**config.mk**
```make
export PLATFORM = asap7
export DESIGN_NAME = mem_access_unit_flat
export DESIGN_NICKNAME = d
export VERILOG_FILES = /design/src/rtl/mem_access_unit_if.sv /design/src/rtl/mem_access_unit.sv /design/src/flat_wrapper.sv
export SDC_FILE = /design/constraint.sdc
export NUM_CORES = 1
export LEC_CHECK = 0
export CORE_MARGIN = 0.5
export CORE_UTILIZATION = 60
export CORNER = TC
export DETAILED_ROUTE_END_ITERATION = 8
export DONT_BUFFER_PORTS = 1
export GPL_ROUTABILITY_DRIVEN = 0
export PLACE_DENSITY = 0.84
export SETUP_SLACK_MARGIN = 20.0
export SYNTH_ARGS = -nofsm -noshare
export SYNTH_HDL_FRONTEND = slang
export SYNTH_SLANG_ARGS = --single-unit
```
**constraint.sdc**
```tcl
# times in ps, capacitances in fF
create_clock -name clk -period 390 [get_ports clk]
set_input_delay 19.5 -clock clk [delete_from_list [all_inputs] [get_ports clk]]
set_output_delay 19.5 -clock clk [all_outputs]
set_load 0.5 [all_outputs]
```
**src/rtl/mem_access_unit_if.sv**
```systemverilog
// Data-memory request/response bus between the MEM-stage access unit and data memory.
// The unit drives the registered request side; memory returns read data and ack.
interface mem_access_unit_if;
  logic [31:0] dmem_addr_out;
  logic [31:0] dmem_wdata_out;
  logic [3:0]  dmem_be_out;
  logic        dmem_we_out;
  logic        dmem_req_out;
  logic [31:0] dmem_rdata_in;
  logic        dmem_ack_in;

  modport master (
    output dmem_addr_out, dmem_wdata_out, dmem_be_out, dmem_we_out, dmem_req_out,
    input  dmem_rdata_in, dmem_ack_in
  );

  modport slave (
    input  dmem_addr_out, dmem_wdata_out, dmem_be_out, dmem_we_out, dmem_req_out,
    output dmem_rdata_in, dmem_ack_in
  );
endinterface

```
**src/rtl/mem_access_unit.sv**
```systemverilog
// MEM-stage data-memory access unit: aligns load/store requests, runs a req/ack
// handshake with optional timeout, stalls the pipeline and extends load results.
module mem_access_unit #(
  parameter int unsigned TIMEOUT_CYCLES = 16
) (
  input  logic              clk,
  input  logic              rst,
  input  logic [3:0]        mem_read_in,
  input  logic [2:0]        mem_write_in,
  input  logic [31:0]       addr_in,
  input  logic [31:0]       store_data_in,
  mem_access_unit_if.master dmem,
  output logic [31:0]       load_data_out,
  output logic              stall_out,
  output logic              misaligned_out,
  output logic              bus_error_out
);

  localparam int unsigned CW = (TIMEOUT_CYCLES == 0) ? 1 : $clog2(TIMEOUT_CYCLES + 1);
  localparam logic [CW-1:0] LAST = CW'((TIMEOUT_CYCLES == 0) ? 0 : TIMEOUT_CYCLES - 1);

  typedef enum logic [1:0] {IDLE, WAIT, DONE} state_t;

  state_t        state, state_next;
  logic [CW-1:0] count;
  logic [1:0]    off_q;
  logic [2:0]    funct3_q;

  logic          access, is_store, mis;
  logic [1:0]    size;
  logic [3:0]    be_c;
  logic [31:0]   wdata_c;
  logic          start, ack_done, to_done, timeout_hit;
  logic [7:0]    byte_sel;
  logic [15:0]   half_sel;
  logic [31:0]   ext_data;

  // size: 0 = byte, 1 = half, 2 = word; store wins when both enables are set
  always_comb begin
    access   = mem_read_in[3] | mem_write_in[2];
    is_store = mem_write_in[2];
    size     = 2'd2;
    if (is_store) begin
      size = (mem_write_in[1:0] == 2'b11) ? 2'd2 : mem_write_in[1:0];
    end else begin
      case (mem_read_in[1:0])
        2'b00:   size = 2'd0;
        2'b01:   size = 2'd1;
        default: size = 2'd2;
      endcase
    end
    mis = access & (((size == 2'd1) & addr_in[0]) | ((size == 2'd2) & (addr_in[1:0] != 2'b00)));
    case (size)
      2'd0:    be_c = 4'b0001 << addr_in[1:0];
      2'd1:    be_c = 4'b0011 << addr_in[1:0];
      default: be_c = 4'b1111;
    endcase
    wdata_c = '0;
    if (is_store) begin
      case (size)
        2'd0:    wdata_c = {4{store_data_in[7:0]}};
        2'd1:    wdata_c = {2{store_data_in[15:0]}};
        default: wdata_c = store_data_in;
      endcase
    end
  end

  assign misaligned_out = mis;
  assign timeout_hit    = (TIMEOUT_CYCLES != 0) && (count == LAST);

  always_comb begin
    case (off_q)
      2'd0:    byte_sel = dmem.dmem_rdata_in[7:0];
      2'd1:    byte_sel = dmem.dmem_rdata_in[15:8];
      2'd2:    byte_sel = dmem.dmem_rdata_in[23:16];
      default: byte_sel = dmem.dmem_rdata_in[31:24];
    endcase
    half_sel = off_q[1] ? dmem.dmem_rdata_in[31:16] : dmem.dmem_rdata_in[15:0];
    case (funct3_q)
      3'b000:  ext_data = {{24{byte_sel[7]}}, byte_sel};
      3'b100:  ext_data = {24'b0, byte_sel};
      3'b001:  ext_data = {{16{half_sel[15]}}, half_sel};
      3'b101:  ext_data = {16'b0, half_sel};
      default: ext_data = dmem.dmem_rdata_in;
    endcase
  end

  always_ff @(posedge clk or posedge rst) begin
    if (rst) state <= IDLE;
    else     state <= state_next;
  end

  always_comb begin
    state_next = state;
    stall_out  = 1'b0;
    start      = 1'b0;
    ack_done   = 1'b0;
    to_done    = 1'b0;
    case (state)
      IDLE: begin
        if (access && !mis) begin
          stall_out  = 1'b1;
          start      = 1'b1;
          state_next = WAIT;
        end
      end
      WAIT: begin
        stall_out = 1'b1;
        if (dmem.dmem_ack_in) begin
          ack_done   = 1'b1;
          state_next = DONE;
        end else if (timeout_hit) begin
          to_done    = 1'b1;
          state_next = DONE;
        end
      end
      DONE:    state_next = IDLE;
      default: state_next = IDLE;
    endcase
  end

  // The byte offset and funct3 are kept internally because dmem_addr_out is word-aligned
  always_ff @(posedge clk or posedge rst) begin
    if (rst) begin
      dmem.dmem_addr_out  <= '0;
      dmem.dmem_wdata_out <= '0;
      dmem.dmem_be_out    <= '0;
      dmem.dmem_we_out    <= 1'b0;
      dmem.dmem_req_out   <= 1'b0;
      load_data_out       <= '0;
      bus_error_out       <= 1'b0;
      count               <= '0;
      off_q               <= '0;
      funct3_q            <= '0;
    end else begin
      if (start) begin
        dmem.dmem_addr_out  <= {addr_in[31:2], 2'b00};
        dmem.dmem_wdata_out <= wdata_c;
        dmem.dmem_be_out    <= be_c;
        dmem.dmem_we_out    <= is_store;
        dmem.dmem_req_out   <= 1'b1;
        count               <= '0;
        off_q               <= addr_in[1:0];
        funct3_q            <= mem_read_in[2:0];
      end
      if (ack_done) begin
        dmem.dmem_req_out <= 1'b0;
        if (!dmem.dmem_we_out) load_data_out <= ext_data;
      end else if (to_done) begin
        dmem.dmem_req_out <= 1'b0;
        if (!dmem.dmem_we_out) load_data_out <= '0;
        bus_error_out <= 1'b1;
      end else if (state == WAIT) begin
        if (count != '1) count <= count + 1'b1;
      end
      if (state == DONE) bus_error_out <= 1'b0;
    end
  end

endmodule
```
**src/flat_wrapper.sv**
```systemverilog
// flat-port wrapper written by rule: the top's interface ports become plain ports
module mem_access_unit_flat 
#(
  parameter int unsigned TIMEOUT_CYCLES = 16
)
  (clk, rst, mem_read_in, mem_write_in, addr_in, store_data_in, load_data_out, stall_out, misaligned_out, bus_error_out, dmem_dmem_addr_out, dmem_dmem_wdata_out, dmem_dmem_be_out, dmem_dmem_we_out, dmem_dmem_req_out, dmem_dmem_rdata_in, dmem_dmem_ack_in);
  mem_access_unit_if dmem_i ();
  input  logic clk;
  input  logic rst;
  input  logic [3:0] mem_read_in;
  input  logic [2:0] mem_write_in;
  input  logic [31:0] addr_in;
  input  logic [31:0] store_data_in;
  output logic [31:0] load_data_out;
  output logic stall_out;
  output logic misaligned_out;
  output logic bus_error_out;
  output wire logic [$bits(dmem_i.dmem_addr_out)-1:0] dmem_dmem_addr_out;
  output wire logic [$bits(dmem_i.dmem_wdata_out)-1:0] dmem_dmem_wdata_out;
  output wire logic [$bits(dmem_i.dmem_be_out)-1:0] dmem_dmem_be_out;
  output wire logic [$bits(dmem_i.dmem_we_out)-1:0] dmem_dmem_we_out;
  output wire logic [$bits(dmem_i.dmem_req_out)-1:0] dmem_dmem_req_out;
  input wire logic [$bits(dmem_i.dmem_rdata_in)-1:0] dmem_dmem_rdata_in;
  input wire logic [$bits(dmem_i.dmem_ack_in)-1:0] dmem_dmem_ack_in;
  assign dmem_dmem_addr_out = dmem_i.dmem_addr_out;
  assign dmem_dmem_wdata_out = dmem_i.dmem_wdata_out;
  assign dmem_dmem_be_out = dmem_i.dmem_be_out;
  assign dmem_dmem_we_out = dmem_i.dmem_we_out;
  assign dmem_dmem_req_out = dmem_i.dmem_req_out;
  assign dmem_i.dmem_rdata_in = dmem_dmem_rdata_in;
  assign dmem_i.dmem_ack_in = dmem_dmem_ack_in;
  mem_access_unit #(.TIMEOUT_CYCLES(TIMEOUT_CYCLES)) u_core (.clk(clk), .rst(rst), .mem_read_in(mem_read_in), .mem_write_in(mem_write_in), .addr_in(addr_in), .store_data_in(store_data_in), .dmem(dmem_i), .load_data_out(load_data_out), .stall_out(stall_out), .misaligned_out(misaligned_out), .bus_error_out(bus_error_out));
endmodule
```
**asap7_excerpts/config.mk**
```make
# From asap7/config.mk (excerpt)
# The design's config.mk overrides what is set with ?=.
export DONT_USE_CELLS          = *x1p*_ASAP7* *xp*_ASAP7*
export DONT_USE_CELLS          += SDF* ICG*
export MIN_ROUTING_LAYER       ?= M2
export MIN_CLK_ROUTING_LAYER   ?= M4
export MAX_ROUTING_LAYER       ?= M7
```
**asap7_excerpts/tech.lef**
```lef
# From asap7/lef/asap7_tech_1x_201209.lef (excerpt)
LAYER M1
  TYPE ROUTING ;
  DIRECTION VERTICAL ;
  PITCH 0.036 ;
  WIDTH 0.018 ;
END M1
LAYER M2
  TYPE ROUTING ;
  DIRECTION HORIZONTAL ;
  WIDTH 0.018 ;
  PITCH 0.045 0.036 ;
END M2
LAYER M3
  TYPE ROUTING ;
  DIRECTION VERTICAL ;
  PITCH 0.036 ;
  WIDTH 0.018 ;
END M3
LAYER M4
  TYPE ROUTING ;
  DIRECTION HORIZONTAL ;
  PITCH 0.048 ;
  WIDTH 0.024 ;
END M4
LAYER M5
  TYPE ROUTING ;
  DIRECTION VERTICAL ;
  PITCH 0.048 ;
  WIDTH 0.024 ;
END M5
LAYER M6
  TYPE ROUTING ;
  DIRECTION HORIZONTAL ;
  PITCH 0.064 ;
  WIDTH 0.032 ;
END M6
LAYER M7
  TYPE ROUTING ;
  DIRECTION VERTICAL ;
  PITCH 0.064 ;
  WIDTH 0.032 ;
  TYPE ROUTING ;
  DIRECTION VERTICAL ;
END M7
# From asap7/lef/asap7sc7p5t_28_R_1x_220121a.lef (excerpt)
SITE asap7sc7p5t
  CLASS CORE ;
  SIZE 0.054 BY 0.270 ;
END asap7sc7p5t
```
**asap7_excerpts/setRC.tcl**
```tcl
# From asap7/setRC.tcl (excerpt)
# Resistance in kohm and capacitance in fF, per um of wire. Final timing uses extracted values instead.
set_layer_rc -layer M2 -resistance 4.62311E-02 -capacitance 1.84542E-01
set_layer_rc -layer M3 -resistance 3.63251E-02 -capacitance 1.53955E-01
set_layer_rc -layer M4 -resistance 2.03083E-02 -capacitance 1.89434E-01
set_layer_rc -layer M5 -resistance 1.93005E-02 -capacitance 1.71593E-01
set_layer_rc -layer M6 -resistance 1.18619E-02 -capacitance 1.76146E-01
set_layer_rc -layer M7 -resistance 1.25311E-02 -capacitance 1.47030E-01
set_wire_rc -signal -resistance 3.23151E-02 -capacitance 1.73323E-01
set_wire_rc -clock -resistance 5.13971E-02 -capacitance 1.44549E-01
```
**asap7_excerpts/cells.lib**
```liberty
/* Parts of the Liberty data used for synthesis and timing (excerpt, values as in the source).
   Cells: for some kinds of gate, the type with the most instances after synthesis (run 1). Some
   cells of the worst setup path after synthesis (run 1) are included. Delay tables are given for
   some arcs of that path, cut to the rows and columns near its slews and loads. All files have the
   units and conditions of the first. Everything else is left out. */
/* asap7/lib/NLDM/asap7sc7p5t_AO_RVT_TT_nldm_211120.lib.gz */
library (asap7sc7p5t_AO_RVT_TT_nldm_211120) {
  delay_model : table_lookup;
  capacitive_load_unit (1,ff);
  leakage_power_unit : "1pW";
  time_unit : "1ps";
  voltage_unit : "1V";
  input_threshold_pct_fall : 50;
  input_threshold_pct_rise : 50;
  nom_temperature : 25;
  nom_voltage : 0.7;
  output_threshold_pct_fall : 50;
  output_threshold_pct_rise : 50;
  slew_lower_threshold_pct_fall : 10;
  slew_lower_threshold_pct_rise : 10;
  slew_upper_threshold_pct_fall : 90;
  slew_upper_threshold_pct_rise : 90;
  operating_conditions (PVT_0P7V_25C) {
    process : 1;
    temperature : 25;
    voltage : 0.7;
  }
  cell (AO21x1_ASAP7_75t_R) {
    area : 0.08748;
    leakage_power () {
      value : 121.333;
    }
    pin (Y) {
      direction : output;
      function : "(A1 * A2) + (B)";
      max_capacitance : 46.08;
    }
    pin (A1) {
      direction : input;
      capacitance : 0.556025;
    }
    pin (A2) {
      direction : input;
      capacitance : 0.57002;
    }
    pin (B) {
      direction : input;
      capacitance : 0.570737;
    }
  }
}
/* asap7/lib/NLDM/asap7sc7p5t_INVBUF_RVT_TT_nldm_220122.lib.gz */
library (asap7sc7p5t_INVBUF_RVT_TT_nldm_211120) {
  lu_table_template (delay_template_7x7_x1) {
    variable_1 : input_net_transition;
    variable_2 : total_output_net_capacitance;
  }
  cell (BUFx3_ASAP7_75t_R) {
    area : 0.08748;
    pin (Y) {
      direction : output;
      function : "A";
      max_capacitance : 92.16;
      timing () {
        related_pin : "A";
        timing_sense : positive_unate;
        timing_type : combinational;
        cell_fall (delay_template_7x7_x1) {
          index_1 ("10, 20, 40");
          index_2 ("2.88, 5.76, 11.52");
          values ( \
            "20.5664, 24.3236, 30.9962", \
            "24.2364, 27.9728, 34.4761", \
            "30.5576, 34.4179, 41.1153" \
          );
        }
      }
    }
    pin (A) {
      direction : input;
      capacitance : 0.62959;
    }
  }
  cell (INVx1_ASAP7_75t_R) {
    area : 0.04374;
    leakage_power () {
      value : 51.1588;
    }
    pin (Y) {
      direction : output;
      function : "!A";
      max_capacitance : 46.08;
      timing () {
        related_pin : "A";
        timing_sense : negative_unate;
        timing_type : combinational;
        cell_rise (delay_template_7x7_x1) {
          index_1 ("20, 40, 80");
          index_2 ("2.88, 5.76");
          values ( \
            "21.1646, 32.4575", \
            "28.2361, 39.9619", \
            "38.7407, 54.3196" \
          );
        }
      }
    }
    pin (A) {
      direction : input;
      capacitance : 0.619928;
    }
  }
}
/* asap7/lib/NLDM/asap7sc7p5t_OA_RVT_TT_nldm_211120.lib.gz */
library (asap7sc7p5t_OA_RVT_TT_nldm_211120) {
  lu_table_template (delay_template_7x7_x1) {
    variable_1 : input_net_transition;
    variable_2 : total_output_net_capacitance;
  }
  cell (OA21x2_ASAP7_75t_R) {
    area : 0.10206;
    leakage_power () {
      value : 177.822;
    }
    pin (Y) {
      direction : output;
      function : "(A1 * B) + (A2 * B)";
      max_capacitance : 92.16;
    }
    pin (A1) {
      direction : input;
      capacitance : 0.554684;
    }
    pin (A2) {
      direction : input;
      capacitance : 0.584891;
    }
    pin (B) {
      direction : input;
      capacitance : 0.572654;
    }
  }
  cell (OAI21x1_ASAP7_75t_R) {
    area : 0.11664;
    pin (Y) {
      direction : output;
      function : "(!A1 * !A2) + (!B)";
      max_capacitance : 46.08;
      timing () {
        related_pin : "A2";
        timing_sense : negative_unate;
        timing_type : combinational;
        cell_rise (delay_template_7x7_x1) {
          index_1 ("5, 10");
          index_2 ("0.72, 1.44");
          values ( \
            "10.3322, 13.1683", \
            "11.6909, 14.5349" \
          );
        }
      }
    }
    pin (A1) {
      direction : input;
      capacitance : 1.1124;
    }
    pin (A2) {
      direction : input;
      capacitance : 0.952497;
    }
    pin (B) {
      direction : input;
      capacitance : 1.25069;
    }
  }
}
/* asap7/lib/NLDM/asap7sc7p5t_SEQ_RVT_TT_nldm_220123.lib */
library (asap7sc7p5t_SEQ_RVT_TT_nldm_220123) {
  lu_table_template (delay_template_7x7) {
    variable_1 : input_net_transition;
    variable_2 : total_output_net_capacitance;
  }
  cell (DFFASRHQNx1_ASAP7_75t_R) {
    area : 0.37908;
    leakage_power () {
      value : 288.555;
    }
    pin (QN) {
      direction : output;
      function : "IQN";
      max_capacitance : 46.08;
      timing () {
        related_pin : "CLK";
        timing_sense : non_unate;
        timing_type : rising_edge;
        cell_fall (delay_template_7x7) {
          index_1 ("5, 10");
          index_2 ("1.44, 2.88, 5.76");
          values ( \
            "58.133, 67.2161, 80.6453", \
            "59.8579, 68.9454, 82.3745" \
          );
        }
      }
    }
    pin (CLK) {
      direction : input;
      capacitance : 0.462899;
    }
    pin (D) {
      direction : input;
      capacitance : 0.561679;
    }
    pin (RESETN) {
      direction : input;
      capacitance : 0.73979;
    }
    pin (SETN) {
      direction : input;
      capacitance : 1.07945;
    }
    ff (IQN,IQNN) {
      clear : "!SETN";
      clocked_on : "CLK";
      next_state : "!D";
      preset : "!RESETN";
    }
  }
}
/* asap7/lib/NLDM/asap7sc7p5t_SIMPLE_RVT_TT_nldm_211120.lib.gz */
library (asap7sc7p5t_SIMPLE_RVT_TT_nldm_211120) {
  cell (OR3x1_ASAP7_75t_R) {
    area : 0.08748;
    leakage_power () {
      value : 98.7865;
    }
    pin (Y) {
      direction : output;
      function : "(A) + (B) + (C)";
      max_capacitance : 46.08;
    }
    pin (A) {
      direction : input;
      capacitance : 0.591509;
    }
    pin (B) {
      direction : input;
      capacitance : 0.553062;
    }
    pin (C) {
      direction : input;
      capacitance : 0.553348;
    }
  }
}
```
Word-level counts from Yosys, hierarchy flattened:

Cells that the tools add are included.

* flip-flop bits (word level): 113
* bits of input ports: 106
* output and inout bits: 105
* word-level logic and storage cells: 86

* add/sub/neg operators: 1
* equality and inequality tests: 16
* shift operators: 2
* muxes and demuxes: 36
* bitwise logic cells: 6
* reduce and logical (&&, ||, !) cells: 14

Operator list (number)
* 32-bit two-way mux: 5
* 32-bit one-hot mux with 4 select lines: 1
* 32-bit one-hot mux with 2 select lines: 1
* 5-bit two-way mux: 5
* 8-bit one-hot mux with 3 select lines: 1
* 16-bit two-way mux: 1
* 1-bit two-way mux: 13
* 2-bit two-way mux: 5
* 2-bit by 1-bit equality test with 1-bit output (second input constant): 4
* 2-bit equality test (second input constant): 4
* 2-bit zero test: 4
* 2-bit one-hot mux with 2 select lines: 2
* 4-bit one-hot mux with 2 select lines: 1
* 3-bit equality test (second input constant): 2
* 2-bit AND reduction: 3
* 2-bit nonzero test: 3
* 5-bit by 1-bit adder with 5-bit output (second input constant): 1
* 5-bit by 4-bit equality test with 1-bit output (second input constant): 1
* 5-bit != test (second input constant): 1
* 1-bit by 2-bit left shift with 4-bit output (first input constant): 1
* 2-bit by 2-bit left shift with 4-bit output (first input constant): 1
* 1-bit bitwise AND: 3
* 3-bit by 1-bit equality test with 1-bit output (second input constant): 1
* 3-bit zero test: 1
* 9 further kinds: 10

Longest topological paths before layout:

Gate-level depths: netlist (run 1).

* word-level depth: 16
* mapped depth: 8
* mapped depth without buffers: 5

Worst setup path before layout (run 1):

OpenSTA, ideal clock, no wires.

* path type: register to register
* start point: reg u_core.state[1]
* end point: reg u_core.count[1]
* library setup time: 28.0 ps
* arrival: 251.8 ps
* path slack: 110.2 ps
* stages on the path, launching flop included: 7
* cells stage by stage: DFFASRHQNx1 OA211x2 INVx1 NOR2x1 BUFx3 OA21x2 OAI21x1

* cells in the longest elaborated chain, start to end: 7
* elaborated cells between the ends (all ways): 10
* those cells by class: eq/ne (1); mux (8); reduce/logical (1)

RTL lines
* start, declared: RTL line mem_access_unit.sv:24 `state_t state, state_next;`
* start signal, assigned: RTL line mem_access_unit.sv:90 `else state <= state_next;`
* 2-bit zero test: RTL line mem_access_unit.sv:99 `case (state)`
* 1-bit two-way mux: RTL line mem_access_unit.sv:99
* 5-bit two-way mux: RTL line mem_access_unit.sv:136 `if (start) begin`
* 5-bit two-way mux: RTL line mem_access_unit.sv:154 `if (count != '1) count <= count + 1'b1;`
* 5-bit two-way mux: RTL line mem_access_unit.sv:153 `end else if (state == WAIT) begin`
* 5-bit two-way mux: RTL line mem_access_unit.sv:149 `end else if (to_done) begin`
* 5-bit two-way mux *: RTL line mem_access_unit.sv:146 `if (ack_done) begin`
* end signal, assigned: RTL line mem_access_unit.sv:154
* end, declared: RTL line mem_access_unit.sv:25 `logic [CW-1:0] count;`

Every way passes the cells marked *; elsewhere a longest branch is shown, timed or not.
A chain may end at the register's enable or synchronous reset.

Final worst setup path (run 1):

* start point: reg u_core.state[1]
* end point: out stall_out

* cells in the longest elaborated chain, start to end: 2
* elaborated cells between the ends (all ways): 3
* those cells by class: eq/ne (1); mux (1); reduce/logical (1)

RTL lines
* 2-bit by 1-bit equality test with 1-bit output / 2-bit zero test (equally long branches): RTL line mem_access_unit.sv:99
* 1-bit one-hot mux with 2 select lines *: RTL line mem_access_unit.sv:99
* end, declared: RTL line flat_wrapper.sv:15 `output logic stall_out;`

Marks and branches as above.

Use of the excerpt's cells after synthesis (run 1):

Instances and area
* INVx1: number 125, area 5.468 um^2
* DFFASRHQNx1: number 113, area 42.836 um^2
* OR3x1: number 66, area 5.774 um^2
* OA21x2: number 47, area 4.797 um^2
* AO21x1: number 38, area 3.324 um^2
* OAI21x1: number 10, area 1.166 um^2
* BUFx3: number 7, area 0.612 um^2
* other types (23): number 227, area 25.063 um^2
* all cells: number 633, area 89.040 um^2

Worst setup path after synthesis (run 1), arc by arc:

OpenSTA, ideal clock, no wires.

* path type: register to register
* clock arrival at the launching flip-flop: 0.0 ps

Arcs
* DFFASRHQNx1: pins CLK to QN, edge in and out rise to fall, slew at the input 0.0 ps, load capacitance 3.62 fF, arc delay 68.9 ps
* OA211x2: pins B to Y, edge in and out fall to fall, slew at the input 42.9 ps, load capacitance 3.00 fF, arc delay 53.0 ps
* INVx1: pins A to Y, edge in and out fall to rise, slew at the input 20.9 ps, load capacitance 5.23 fF, arc delay 30.7 ps
* NOR2x1: pins A to Y, edge in and out rise to fall, slew at the input 48.7 ps, load capacitance 2.15 fF, arc delay 26.9 ps
* BUFx3: pins A to Y, edge in and out fall to fall, slew at the input 33.4 ps, load capacitance 7.57 fF, arc delay 34.4 ps
* OA21x2: pins A1 to Y, edge in and out fall to fall, slew at the input 21.9 ps, load capacitance 0.95 fF, arc delay 26.9 ps
* OAI21x1: pins A2 to Y, edge in and out fall to rise, slew at the input 9.8 ps, load capacitance 0.56 fF, arc delay 11.0 ps

* arrival: 251.8 ps
* required time: 362.0 ps
* path slack: 110.2 ps

==> results of run 1 <==
metal layers:
layer	GRT usage, %	part of all wire (%)	vias up
M5	6.62	6.2	0
M2	31.3	24	4203
M3	32.9	52	1133
M1	-	-	2829
M7	0	0	-
M4	6.32	18	221
M6	0	0	0
worst paths after layout:
kind                                     startpoint  slack (ps)                              to
max reg2reg                      u_core.funct3_q[1]          51         u_core.load_data_out[5]
min in group asynchronous                       rst          21  u_core.dmem.dmem_wdata_out[11]
min                          dmem_dmem_rdata_in[26]         0.9        u_core.load_data_out[26]
max in group asynchronous                       rst         271  u_core.dmem.dmem_wdata_out[26]
max                                 u_core.state[1]          45                       stall_out
min reg2reg                u_core.dmem.dmem_req_out          59        u_core.dmem.dmem_req_out
stage by stage:
step	power, W	cell area, um^2	util, %	hold WS, ps	setup WS [ps]
after detailed placement	0.00116	93.2	64.9	26.2	72.0
after CTS	0.00164	110	76.7	-37.6	44.6
after global routing	0.00181	119	83.0	-0.0812	30.9
after floorplan	0.00112	94.0	-	25.9	68.4
after global placement	0.00115	93.2	64.9	26.1	83.2
final	0.00177	119	83.0	0.926	44.5
area by class of cell:
class / count / area share, %
inverters: 125 / 4.61
clock inverters: 12 / 0.819
multi-input cells: 343 / 30.6
clock buffers: 20 / 3.31
repair buffers: 298 / 18.4
well taps: 88 / 2.15
flip-flops and latches: 113 / 35.9
tie cells: 115 / 4.22
synthesized netlist by cell type (4+ instances only):
cell	n
OAI21x1	10
NOR2x1	4
OA211x2	10
AO32x1	30
AO22x2	20
OA22x2	8
AO21x1	38
AND3x1	16
BUFx6f	6
DFFASRHQNx1	113
OR3x1	66
AO221x1	10
BUFx2	37
AO22x1	12
OAI22x1	6
BUFx3	7
AOI21x1	4
AO222x2	8
AND2x2	31
NAND2x1	7
INVx1	125
OR2x2	10
OA21x2	47
logic make-up after synthesis:
logic type | share of synthesized area (%)
compound gates | 27.0
xor+xnor | 0.360
buf+inv | 10.8
flops | 48.1
other cells | 0.0982
simple gates | 13.6
registers in the layout (all words and copies together) (netlist names):
signal	count
u_core.off_q	2
u_core.dmem.dmem_req_out	1
u_core.dmem.dmem_wdata_out	32
u_core.bus_error_out	1
u_core.dmem.dmem_be_out	4
u_core.funct3_q	3
u_core.state	2
u_core.count	5
u_core.dmem.dmem_addr_out	30
u_core.dmem.dmem_we_out	1
u_core.load_data_out	32
power groups by stage:
| stage | sequential [W] | clock [W] | combinational, W |
|---|---|---|---|
| 5_1_grt | 0.000615 | 0.000394 | 0.000800 |
| 6_report | 0.000608 | 0.000382 | 0.000776 |
| 3_3_place_gp | 0.000606 | 0 | 0.000545 |
| 2_1_floorplan | 0.000592 | 0 | 0.000526 |
| 3_5_place_dp | 0.000610 | 0 | 0.000554 |
| 4_1_cts | 0.000603 | 0.000376 | 0.000661 |
worst min-delay path, cell delays in order:
cell and delay, ps:
BUFx2 17, AO21x1 19, BUFx2 17, AO32x1 24
repair_timing:
action                                 in CTS  in global routing
endpoints found under the hold margin     159                 76
gates resized for setup                     0                  0
hold buffers                              166                124
==> impl_metrics.tcl, run 1 <==
set metrics [dict create \
    fin_nets 1119 \
    swShare_pct 34.3 \
    root_buffer "BUFx4" \
    yosysSeqAreaShare_pct 48.1 \
    die_h_um 13.2 \
    max_stage_delay_ps 77 \
    std_cell_rows 44 \
    ios 211 \
    wl_m4_um 486 \
    hold_viol 0 \
    core_area_um2 144 \
    area_growth_pct 34.0 \
    clk_latency_ps 84 \
    synth_area_leaders "DFFASRHQNx1 (48%), OR3x1 (6.5%), INVx1 (6.1%)" \
    power_density_nw_per_um2 14800 \
    maxSlewHeadroom_pct 30.1 \
    final_common_cell "BUFx2" \
    clkTransAtPathRegs_ps 14 \
    multi_input_area_um2 36.5 \
    track_usage_pct 15.7 \
    clock_path_buffers 2 \
    grt_first_pass_wirelength_um 3450 \
    syn_inst 633 \
    finalNonFillerCells 1114 \
    synth_cell_types 30 \
    cpMaxStageDelayCell "DFFASRHQNx1" \
    dieArea_um2 174 \
    drt_iter0_markers 216 \
    io_buffers 0 \
    max_freq_mhz 2890 \
    status "finished clean" \
    finalCriticalPeriod_ps 345 \
    path_buf_inv 1 \
    final_cell_mix "BUFx2 (290), INVx1 (124), DFFASRHQNx1 (113), TIEHIx1 (113), OR3x1 (66)" \
    worstPathRequired_ps 371 \
    hpwl_um 1430 \
    fillerInstances 486 \
    p_leak_nw 84.0 \
    wl_m2_um 646 \
    syn_avg_cell_area_um2 0.141 \
    holdPathStages 4 \
    combPwrFrac_pct 43.9 \
    start_util_pct 62.0 \
    regArea_um2 42.8 \
    setup_viol 0 \
    grt_max_degree 67 \
    wire_per_inst_um 2.44 \
    power.internal_w 0.00116 \
    num_vias 8386 \
    numCtsBuffers 17 \
    p_clk_share_pct 21.6 \
    yosys_warnings 1 \
    worst_pin_slew_ps 224 \
    rsz0062_at_grt "no" \
    rr_worst_depth 8 \
    drc 0 \
    grt_pass1_vias 6927 \
    fin_skew_ps 5.05 \
    power.switching_w 0.000605 \
    wl_m3_um 1420 \
    cts_max_level 4 \
    worst_hold_path_type "in -> reg" \
    critPathArrivalTime_ps 326 \
    p_seq_share_pct 34.4 \
    start_kind "register" \
    crit_cells 4 \
    synthArstFlopShare_pct 100 \
    maxCapViolations 0 \
    cts_setup_buffers 0 \
    drt_wl_total_um 2720 \
    synth_top_cell_by_area "DFFASRHQNx1" \
    synth_ff_type "DFFASRHQNx1" \
    ant_nets 0 \
    final_layout_size_suffix_gt1_share_pct 45.6 \
    numClockSinks 113 \
    crit_type "reg -> out" \
    crit_fanout 12 \
    diodes 0 \
    synth_top_area_share_pct 48.1 \
    drtPass1Iterations 4 \
    ir_drop_mv 5.40 \
    cts_tree "done" \
    slew_violations 0 \
    grt_overflow_total 0 \
    dp.cells 792 \
    synth_area_um2 89.0 \
    period_share_pct 88.6 \
    avgViaCountPerCell 7.53 \
    critPathTopFamily "compound AO/OA/AOI/OAI gates" \
    die_w_um 13.2 \
    synth_seq_cells 113 \
    path_cells "OA211x2 > INVx1 > NOR2x1 > AO21x1" \
    tns_ps 0 \
    cp-end-kind "primary output" \
]
Note: power is estimated with default switching activity, not from simulation.
==> run 2: changes to the inputs <==
--- a/config.mk
+++ b/config.mk
@@ -5,6 +5,8 @@
 export SDC_FILE = /design/constraint.sdc
 export NUM_CORES = 1
 export LEC_CHECK = 0
+export ABC_CLOCK_PERIOD_IN_PS = 390
+export CORE_ASPECT_RATIO = 0.6
 export CORE_MARGIN = 0.5
 export CORE_UTILIZATION = 60
 export CORNER = TC
==> run 2 against run 1 <==
Net effect: clock power rose by 4%; worst hold slack gained 1.3 ps; clock-buffer cell count grew 5; register-to-register slack lost 24 ps; sequential power about the same; first-iteration DRC count decreased by 0.93%; cell count decreased by 2.3%; largest cell class unchanged; sequential cell count stayed put; clock skew fell by 0.084 ps; design area decreased by 0.44%.
==> impl_metrics.tcl, run 2 (same netlist as run 1, synthesis figures left out) <==
set metrics [dict create \
    status "finished clean" \
    numCtsBuffers 17 \
    worstReg2RegEnd "u_core.dmem.dmem_wdata_out[2]" \
    rr_worst_depth 6 \
    final_layout_size_suffix_gt1_share_pct 45.4 \
    wire_per_inst_um 2.36 \
    power_density_nw_per_um2 14900 \
    avgViaCountPerCell 7.74 \
    maxCapViolations 0 \
    worst_hold_slack_ps 2.21 \
    power.switching_w 0.000586 \
    diodes 0 \
    dieArea_um2 175 \
    fin_nets 1114 \
    max_freq_mhz 2750 \
    grt_max_degree 67 \
    period_share_pct 93.2 \
    setup_viol 0 \
    power.internal_w 0.00118 \
    largest_registers "u_core.dmem.dmem_wdata_out x32, u_core.load_data_out x32, u_core.dmem.dmem_addr_out x30" \
    rr_startpoint "u_core.state[1]" \
    start_util_pct 61.9 \
    crit_fanout 38 \
    drc 0 \
    clock_path_buffers 2 \
    fin_skew_ps 4.96 \
    worstPathRequired_ps 454 \
    cts_setup_buffers 0 \
    grt-busiest-layer "M2" \
    start_kind "register" \
    fin_util_pct 82.6 \
    clk_latency_ps 82 \
    holdPathStages 4 \
    drtPass1Iterations 7 \
    tns_ps 0 \
    grtUsagem2_pct 37.3 \
    final_common_cell "BUFx2" \
    grt_first_pass_wirelength_um 3480 \
    final_cell_mix "BUFx2 (285), INVx1 (124), DFFASRHQNx1 (113), TIEHIx1 (113), OR3x1 (66)" \
    clkTransAtPathRegs_ps 14 \
    hpwl_um 1480 \
    numClockSinks 113 \
    finalCriticalPeriod_ps 363 \
    regToRegSetupSlack_ps 27 \
    grt_overflow_total 0 \
    die_w_um 16.7 \
    area_growth_pct 33.4 \
    cp-startpoint "u_core.state[1]" \
    drt_wl_total_um 2570 \
    ios 211 \
    core_area_um2 144 \
    drt_iter0_markers 214 \
    combPwrFrac_pct 43.0 \
    grt_use_m4_pct 7.44 \
    std_cell_rows 34 \
    ir_drop_mv 6.64 \
    grt_pass1_vias 6753 \
    io_buffers 0 \
    root_buffer "BUFx4" \
    track_usage_pct 15.7 \
    hold_start "store_data_in[31]" \
    worst_hold_path_type "in -> reg" \
    rsz0062_at_grt "no" \
    p_clk_share_pct 22.5 \
    hold_end "u_core.dmem.dmem_wdata_out[31]" \
    slew_violations 0 \
    cts_max_level 4 \
    p_seq_share_pct 34.5 \
    power.total_w 0.00177 \
    p_leak_nw 84.2 \
    hold_viol 0 \
    num_vias 8419 \
    cp-end-kind "register" \
    ant_nets 0 \
    path_cells "OA211x2 > INVx1 > OR2x2 > AO22x2 > BUFx2 > BUFx2" \
    cpMaxStageDelayCell "OR2x2" \
    cts_tree "done" \
    die_h_um 10.4 \
    max_stage_delay_ps 82 \
    worst_pin_slew_ps 160 \
    maxSlewHeadroom_pct 50.1 \
    gr-usage-m3_pct 28.0 \
    crit_type "reg -> reg" \
    critPathArrivalTime_ps 427 \
    crit_top_cell "BUFx2" \
    swShare_pct 33.2 \
]
-- run 2: changes by cell type in the layout (fill, tap and decap cells not counted), sizes merged --
cell / change
INV: -6
-- run 2: area by class of cell --
class | count | area (um^2)
flip-flops and latches | 113 | 42.8
clock inverters | 6 | 0.525
clock buffers | 25 | 4.65
repair buffers | 293 | 21.7
fillers | 521 | 25.0
inverters | 125 | 5.50
well taps | 68 | 1.98
tie cells | 115 | 5.03
multi-input cells | 343 | 36.5
-- run 2: metal layers --
layer | part of all wire [%] | wire length, um | up-vias
M7 | 0 | 0 | -
M3 | 46 | 1190 | 1156
M1 | - | - | 2818
M4 | 21 | 549 | 210
M5 | 5.5 | 142 | 9
M6 | 0.23 | 6 | 0
M2 | 27 | 684 | 4226
-- run 2: worst max-delay path by stage --
stage	depth (start not counted)	endpoint	slack, ps
5_1_grt	6	u_core.dmem.dmem_wdata_out[7]	21
3_5_place_dp	6	u_core.load_data_out[26]	59
6_report	6	u_core.dmem.dmem_wdata_out[2]	27
2_1_floorplan	1	u_core.bus_error_out	68
3_3_place_gp	6	u_core.load_data_out[30]	71
4_1_cts	4	stall_out	29
-- run 2: metrics by stage --
stage / setup slack, ps / instances / instance area, um^2
CTS: 28.5 / 966 / 110
finish: 26.6 / 1088 / 119
global route: 20.6 / 1088 / 119
detailed placement: 58.6 / 773 / 92.7
global placement: 71.4 / 773 / 92.7
floorplan: 68.4 / 746 / 94.0
-- run 2: repair_timing --
action                                  CTS  global route
endpoints found under the setup margin    0             1
endpoints found under the hold margin   178            74
hold buffers                            162           122
-- run 2: power groups by stage --
stage / sequential, W / clock [W] / combinational, W
5_1_grt: 0.000615 / 0.000408 / 0.000790
2_1_floorplan: 0.000592 / 0 / 0.000526
3_5_place_dp: 0.000611 / 0 / 0.000562
3_3_place_gp: 0.000608 / 0 / 0.000550
6_report: 0.000609 / 0.000398 / 0.000760
4_1_cts: 0.000605 / 0.000396 / 0.000668
-- run 2: worst max-delay path: cells and delay by family, from the launching register on --
kind	cells	cell delay (ps)
simple gates	1	82
buf+inv	3	69
flops	1	79
compound gates	2	105
==> run 3: changes to the inputs <==
--- a/config.mk
+++ b/config.mk
@@ -5,6 +5,7 @@
 export SDC_FILE = /design/constraint.sdc
 export NUM_CORES = 1
 export LEC_CHECK = 0
+export ABC_AREA = 1
 export ABC_CLOCK_PERIOD_IN_PS = 390
 export CORE_ASPECT_RATIO = 0.6
 export CORE_MARGIN = 0.5
==> run 3 against run 2 <==
Net effect: via count grew 8.7%; global-route usage decreased by 0.86 points; synthesized area increased by 16%; cell count increased by 27%; worst hold slack better by 0.12 ps; largest power group unchanged.
==> impl_metrics.tcl, run 3 <==
set metrics [dict create \
    synth_cell_types 27 \
    dieArea_um2 201 \
    maxCapViolations 0 \
    synth_top_cell_by_area "DFFASRHQNx1" \
    std_cell_rows 37 \
    hold_end "u_core.dmem.dmem_be_out[1]" \
    worstReg2RegEnd "u_core.dmem.dmem_addr_out[5]" \
    cts_tree "done" \
    grt_first_pass_wirelength_um 3750 \
    diodes 0 \
    synth-simple-area-share_pct 25.9 \
    clock_path_buffers 2 \
    yosysMostFrequentCell "NAND2x1" \
    ios 211 \
    root_buffer "BUFx4" \
    numCtsBuffers 17 \
    numClockSinks 113 \
    synthArstFlopShare_pct 100 \
    die_h_um 11.2 \
    worst_hold_path_type "in -> reg" \
    drt_iter0_markers 91 \
    worst_pin_slew_ps 208 \
    slew_violations 0 \
    synth_xor_area_share_pct 0 \
    yosys.area_share.adder_pct 0 \
    p_leak_nw 102 \
    core_area_um2 169 \
    regToRegSetupSlack_ps 58 \
    drc 0 \
    clkTransAtPathRegs_ps 14 \
    io_buffers 0 \
    yosys_warnings 1 \
    dpl_cell_area_um2 109 \
    synth_seq_cells 113 \
    period_share_pct 85.2 \
    grt_pass1_vias 7479 \
    rr_worst_depth 8 \
    area_growth_pct 37.6 \
    path_buf_inv 4 \
    largest_registers "u_core.dmem.dmem_wdata_out x32, u_core.load_data_out x32, u_core.dmem.dmem_addr_out x30" \
    status "finished clean" \
    rr_startpoint "u_core.state[0]" \
    maxSlewHeadroom_pct 34.9 \
    ir_drop_mv 5.45 \
    cts_max_level 4 \
    track_usage_pct 14.8 \
    ant_nets 0 \
    hpwl_um 1610 \
    yosysSeqAreaShare_pct 41.4 \
    synth_common_cells "NAND2x1 (181), INVx1 (156), OAI21x1 (123)" \
    synth_area_um2 103 \
    start_kind "register" \
    clk_latency_ps 82 \
    finalCriticalPeriod_ps 332 \
    avgViaCountPerCell 6.60 \
    crit_type "reg -> reg" \
    crit_fanout 31 \
    synth_area_leaders "DFFASRHQNx1 (41%), NAND2x1 (15%), OAI21x1 (14%)" \
    critPathArrivalTime_ps 396 \
    max_freq_mhz 3010 \
    synth_comb_area_leader "simple AND/OR/NAND/NOR gates" \
    dp.cells 964 \
    synth_top_area_share_pct 41.4 \
    grt_max_degree 43 \
    drtPass1Iterations 4 \
    fin_skew_ps 4.53 \
    path_cells "INVx1 > OR3x1 > NOR2x2 > BUFx6f > NAND2x1 > BUFx2 > NAND2x1 > BUFx2" \
    hold_viol 0 \
    syn_avg_cell_area_um2 0.129 \
    cp-end-kind "register" \
    synth_compound_area_share_pct 22.2 \
    num_vias 9151 \
    critPathTopFamily "simple AND/OR/NAND/NOR gates" \
    wire_per_inst_um 2.02 \
    fin_nets 1405 \
    power_density_nw_per_um2 15000 \
    final_cell_mix "BUFx2 (390), NAND2x1 (181), INVx1 (155)" \
    holdPathStages 5 \
    die_w_um 18.0 \
    rsz0062_at_grt "no" \
    final_layout_size_suffix_gt1_share_pct 38.2 \
    synth_ff_type "DFFASRHQNx1" \
    start_util_pct 61.3 \
    grt_overflow_total 0 \
    setup_viol 0 \
    final_common_cell "BUFx2" \
    hold_start "addr_in[0]" \
    post_cts_resized 0 \
    cpMaxStageDelayCell "DFFASRHQNx1" \
    syn_inst 802 \
    final_cell_area_um2 142 \
    drt_wl_total_um 2800 \
    max_stage_delay_ps 65 \
    worstPathRequired_ps 454 \
    finalNonFillerCells 1386 \
    tns_ps 0 \
]
## run 3: cell count changes after synthesis, moves of 32 or more
cell | previous run | this run
AOI21x1 | 4 | 36
NAND2x1 | 7 | 181
OAI21x1 | 10 | 123
NOR2x1 | 4 | 37
OR3x1 | 66 | 4
OA21x2 | 47 | 2
## run 3: area by class of cell
| type | instances | area [um^2] |
|---|---|---|
| Multi-Input combinational cell | 484 | 49.7 |
| Sequential cell | 113 | 42.8 |
| Timing Repair Buffer | 409 | 30.3 |
| Fill cell | 649 | 26.5 |
| Inverter | 159 | 7.07 |
| Tie cell | 115 | 5.03 |
| Clock buffer | 18 | 3.54 |
| Tap cell | 74 | 2.16 |
| Clock inverter | 14 | 1.71 |
## run 3: stage by stage
step	total power (W)	setup WS [ps]	hold slack, ps	util, %
after floorplan	0.00140	68.4	23.7	-
after global placement	0.00146	97.0	24.6	64.4
after detailed placement	0.00148	88.1	25.1	64.4
after CTS	0.00203	71.0	-41.8	76.2
after global routing	0.00221	51.0	1.31	84.3
final	0.00214	57.9	2.33	84.3
## run 3: worst max path at each step
stage                                              end          startpoint  depth (start not counted)
after global routing      u_core.dmem.dmem_addr_out[5]     u_core.state[0]                          8
after global placement        u_core.load_data_out[21]  u_core.funct3_q[0]                          7
after detailed placement  u_core.dmem.dmem_addr_out[8]     mem_write_in[1]                          8
after CTS                      u_core.load_data_out[5]     u_core.off_q[1]                          9
after floorplan                   u_core.bus_error_out                 rst                          1
final                     u_core.dmem.dmem_addr_out[5]     u_core.state[0]                          8
## run 3: layer usage
layer  global-route usage (%)  vias up  wire length [um]
M1                          -     3326                 -
M2                       36.5     4770               869
M3                       27.0      884              1360
M4                       6.46      171               452
M5                       3.54        0               117
M6                          0        0                 0
M7                          0        -                 0
## run 3: worst register-to-register path: cells and delay by family, from the launching register on
family | cells | stage delay (ps)
simple gates | 4 | 138
buf+inv | 4 | 112
flops | 1 | 65
## run 3: cell families after synthesis
logic type	count (synthesis)
other cells	2
flops	113
compound gates	197
buf+inv	203
simple gates	287
## run 3: power by group
group / internal [W] / switching [W]
Clock: 0.000206 / 0.000172
Combinational: 0.000468 / 0.000681
Sequential: 0.000537 / 0.0000711
Total: 0.00121 / 0.000925
## run 3: repair_timing
item / in CTS / in global routing
endpoints found under the hold margin: 153 / 82
hold buffers: 201 / 189
setup buffers: 0 / 0
setup endpoints to repair: 0 / 0
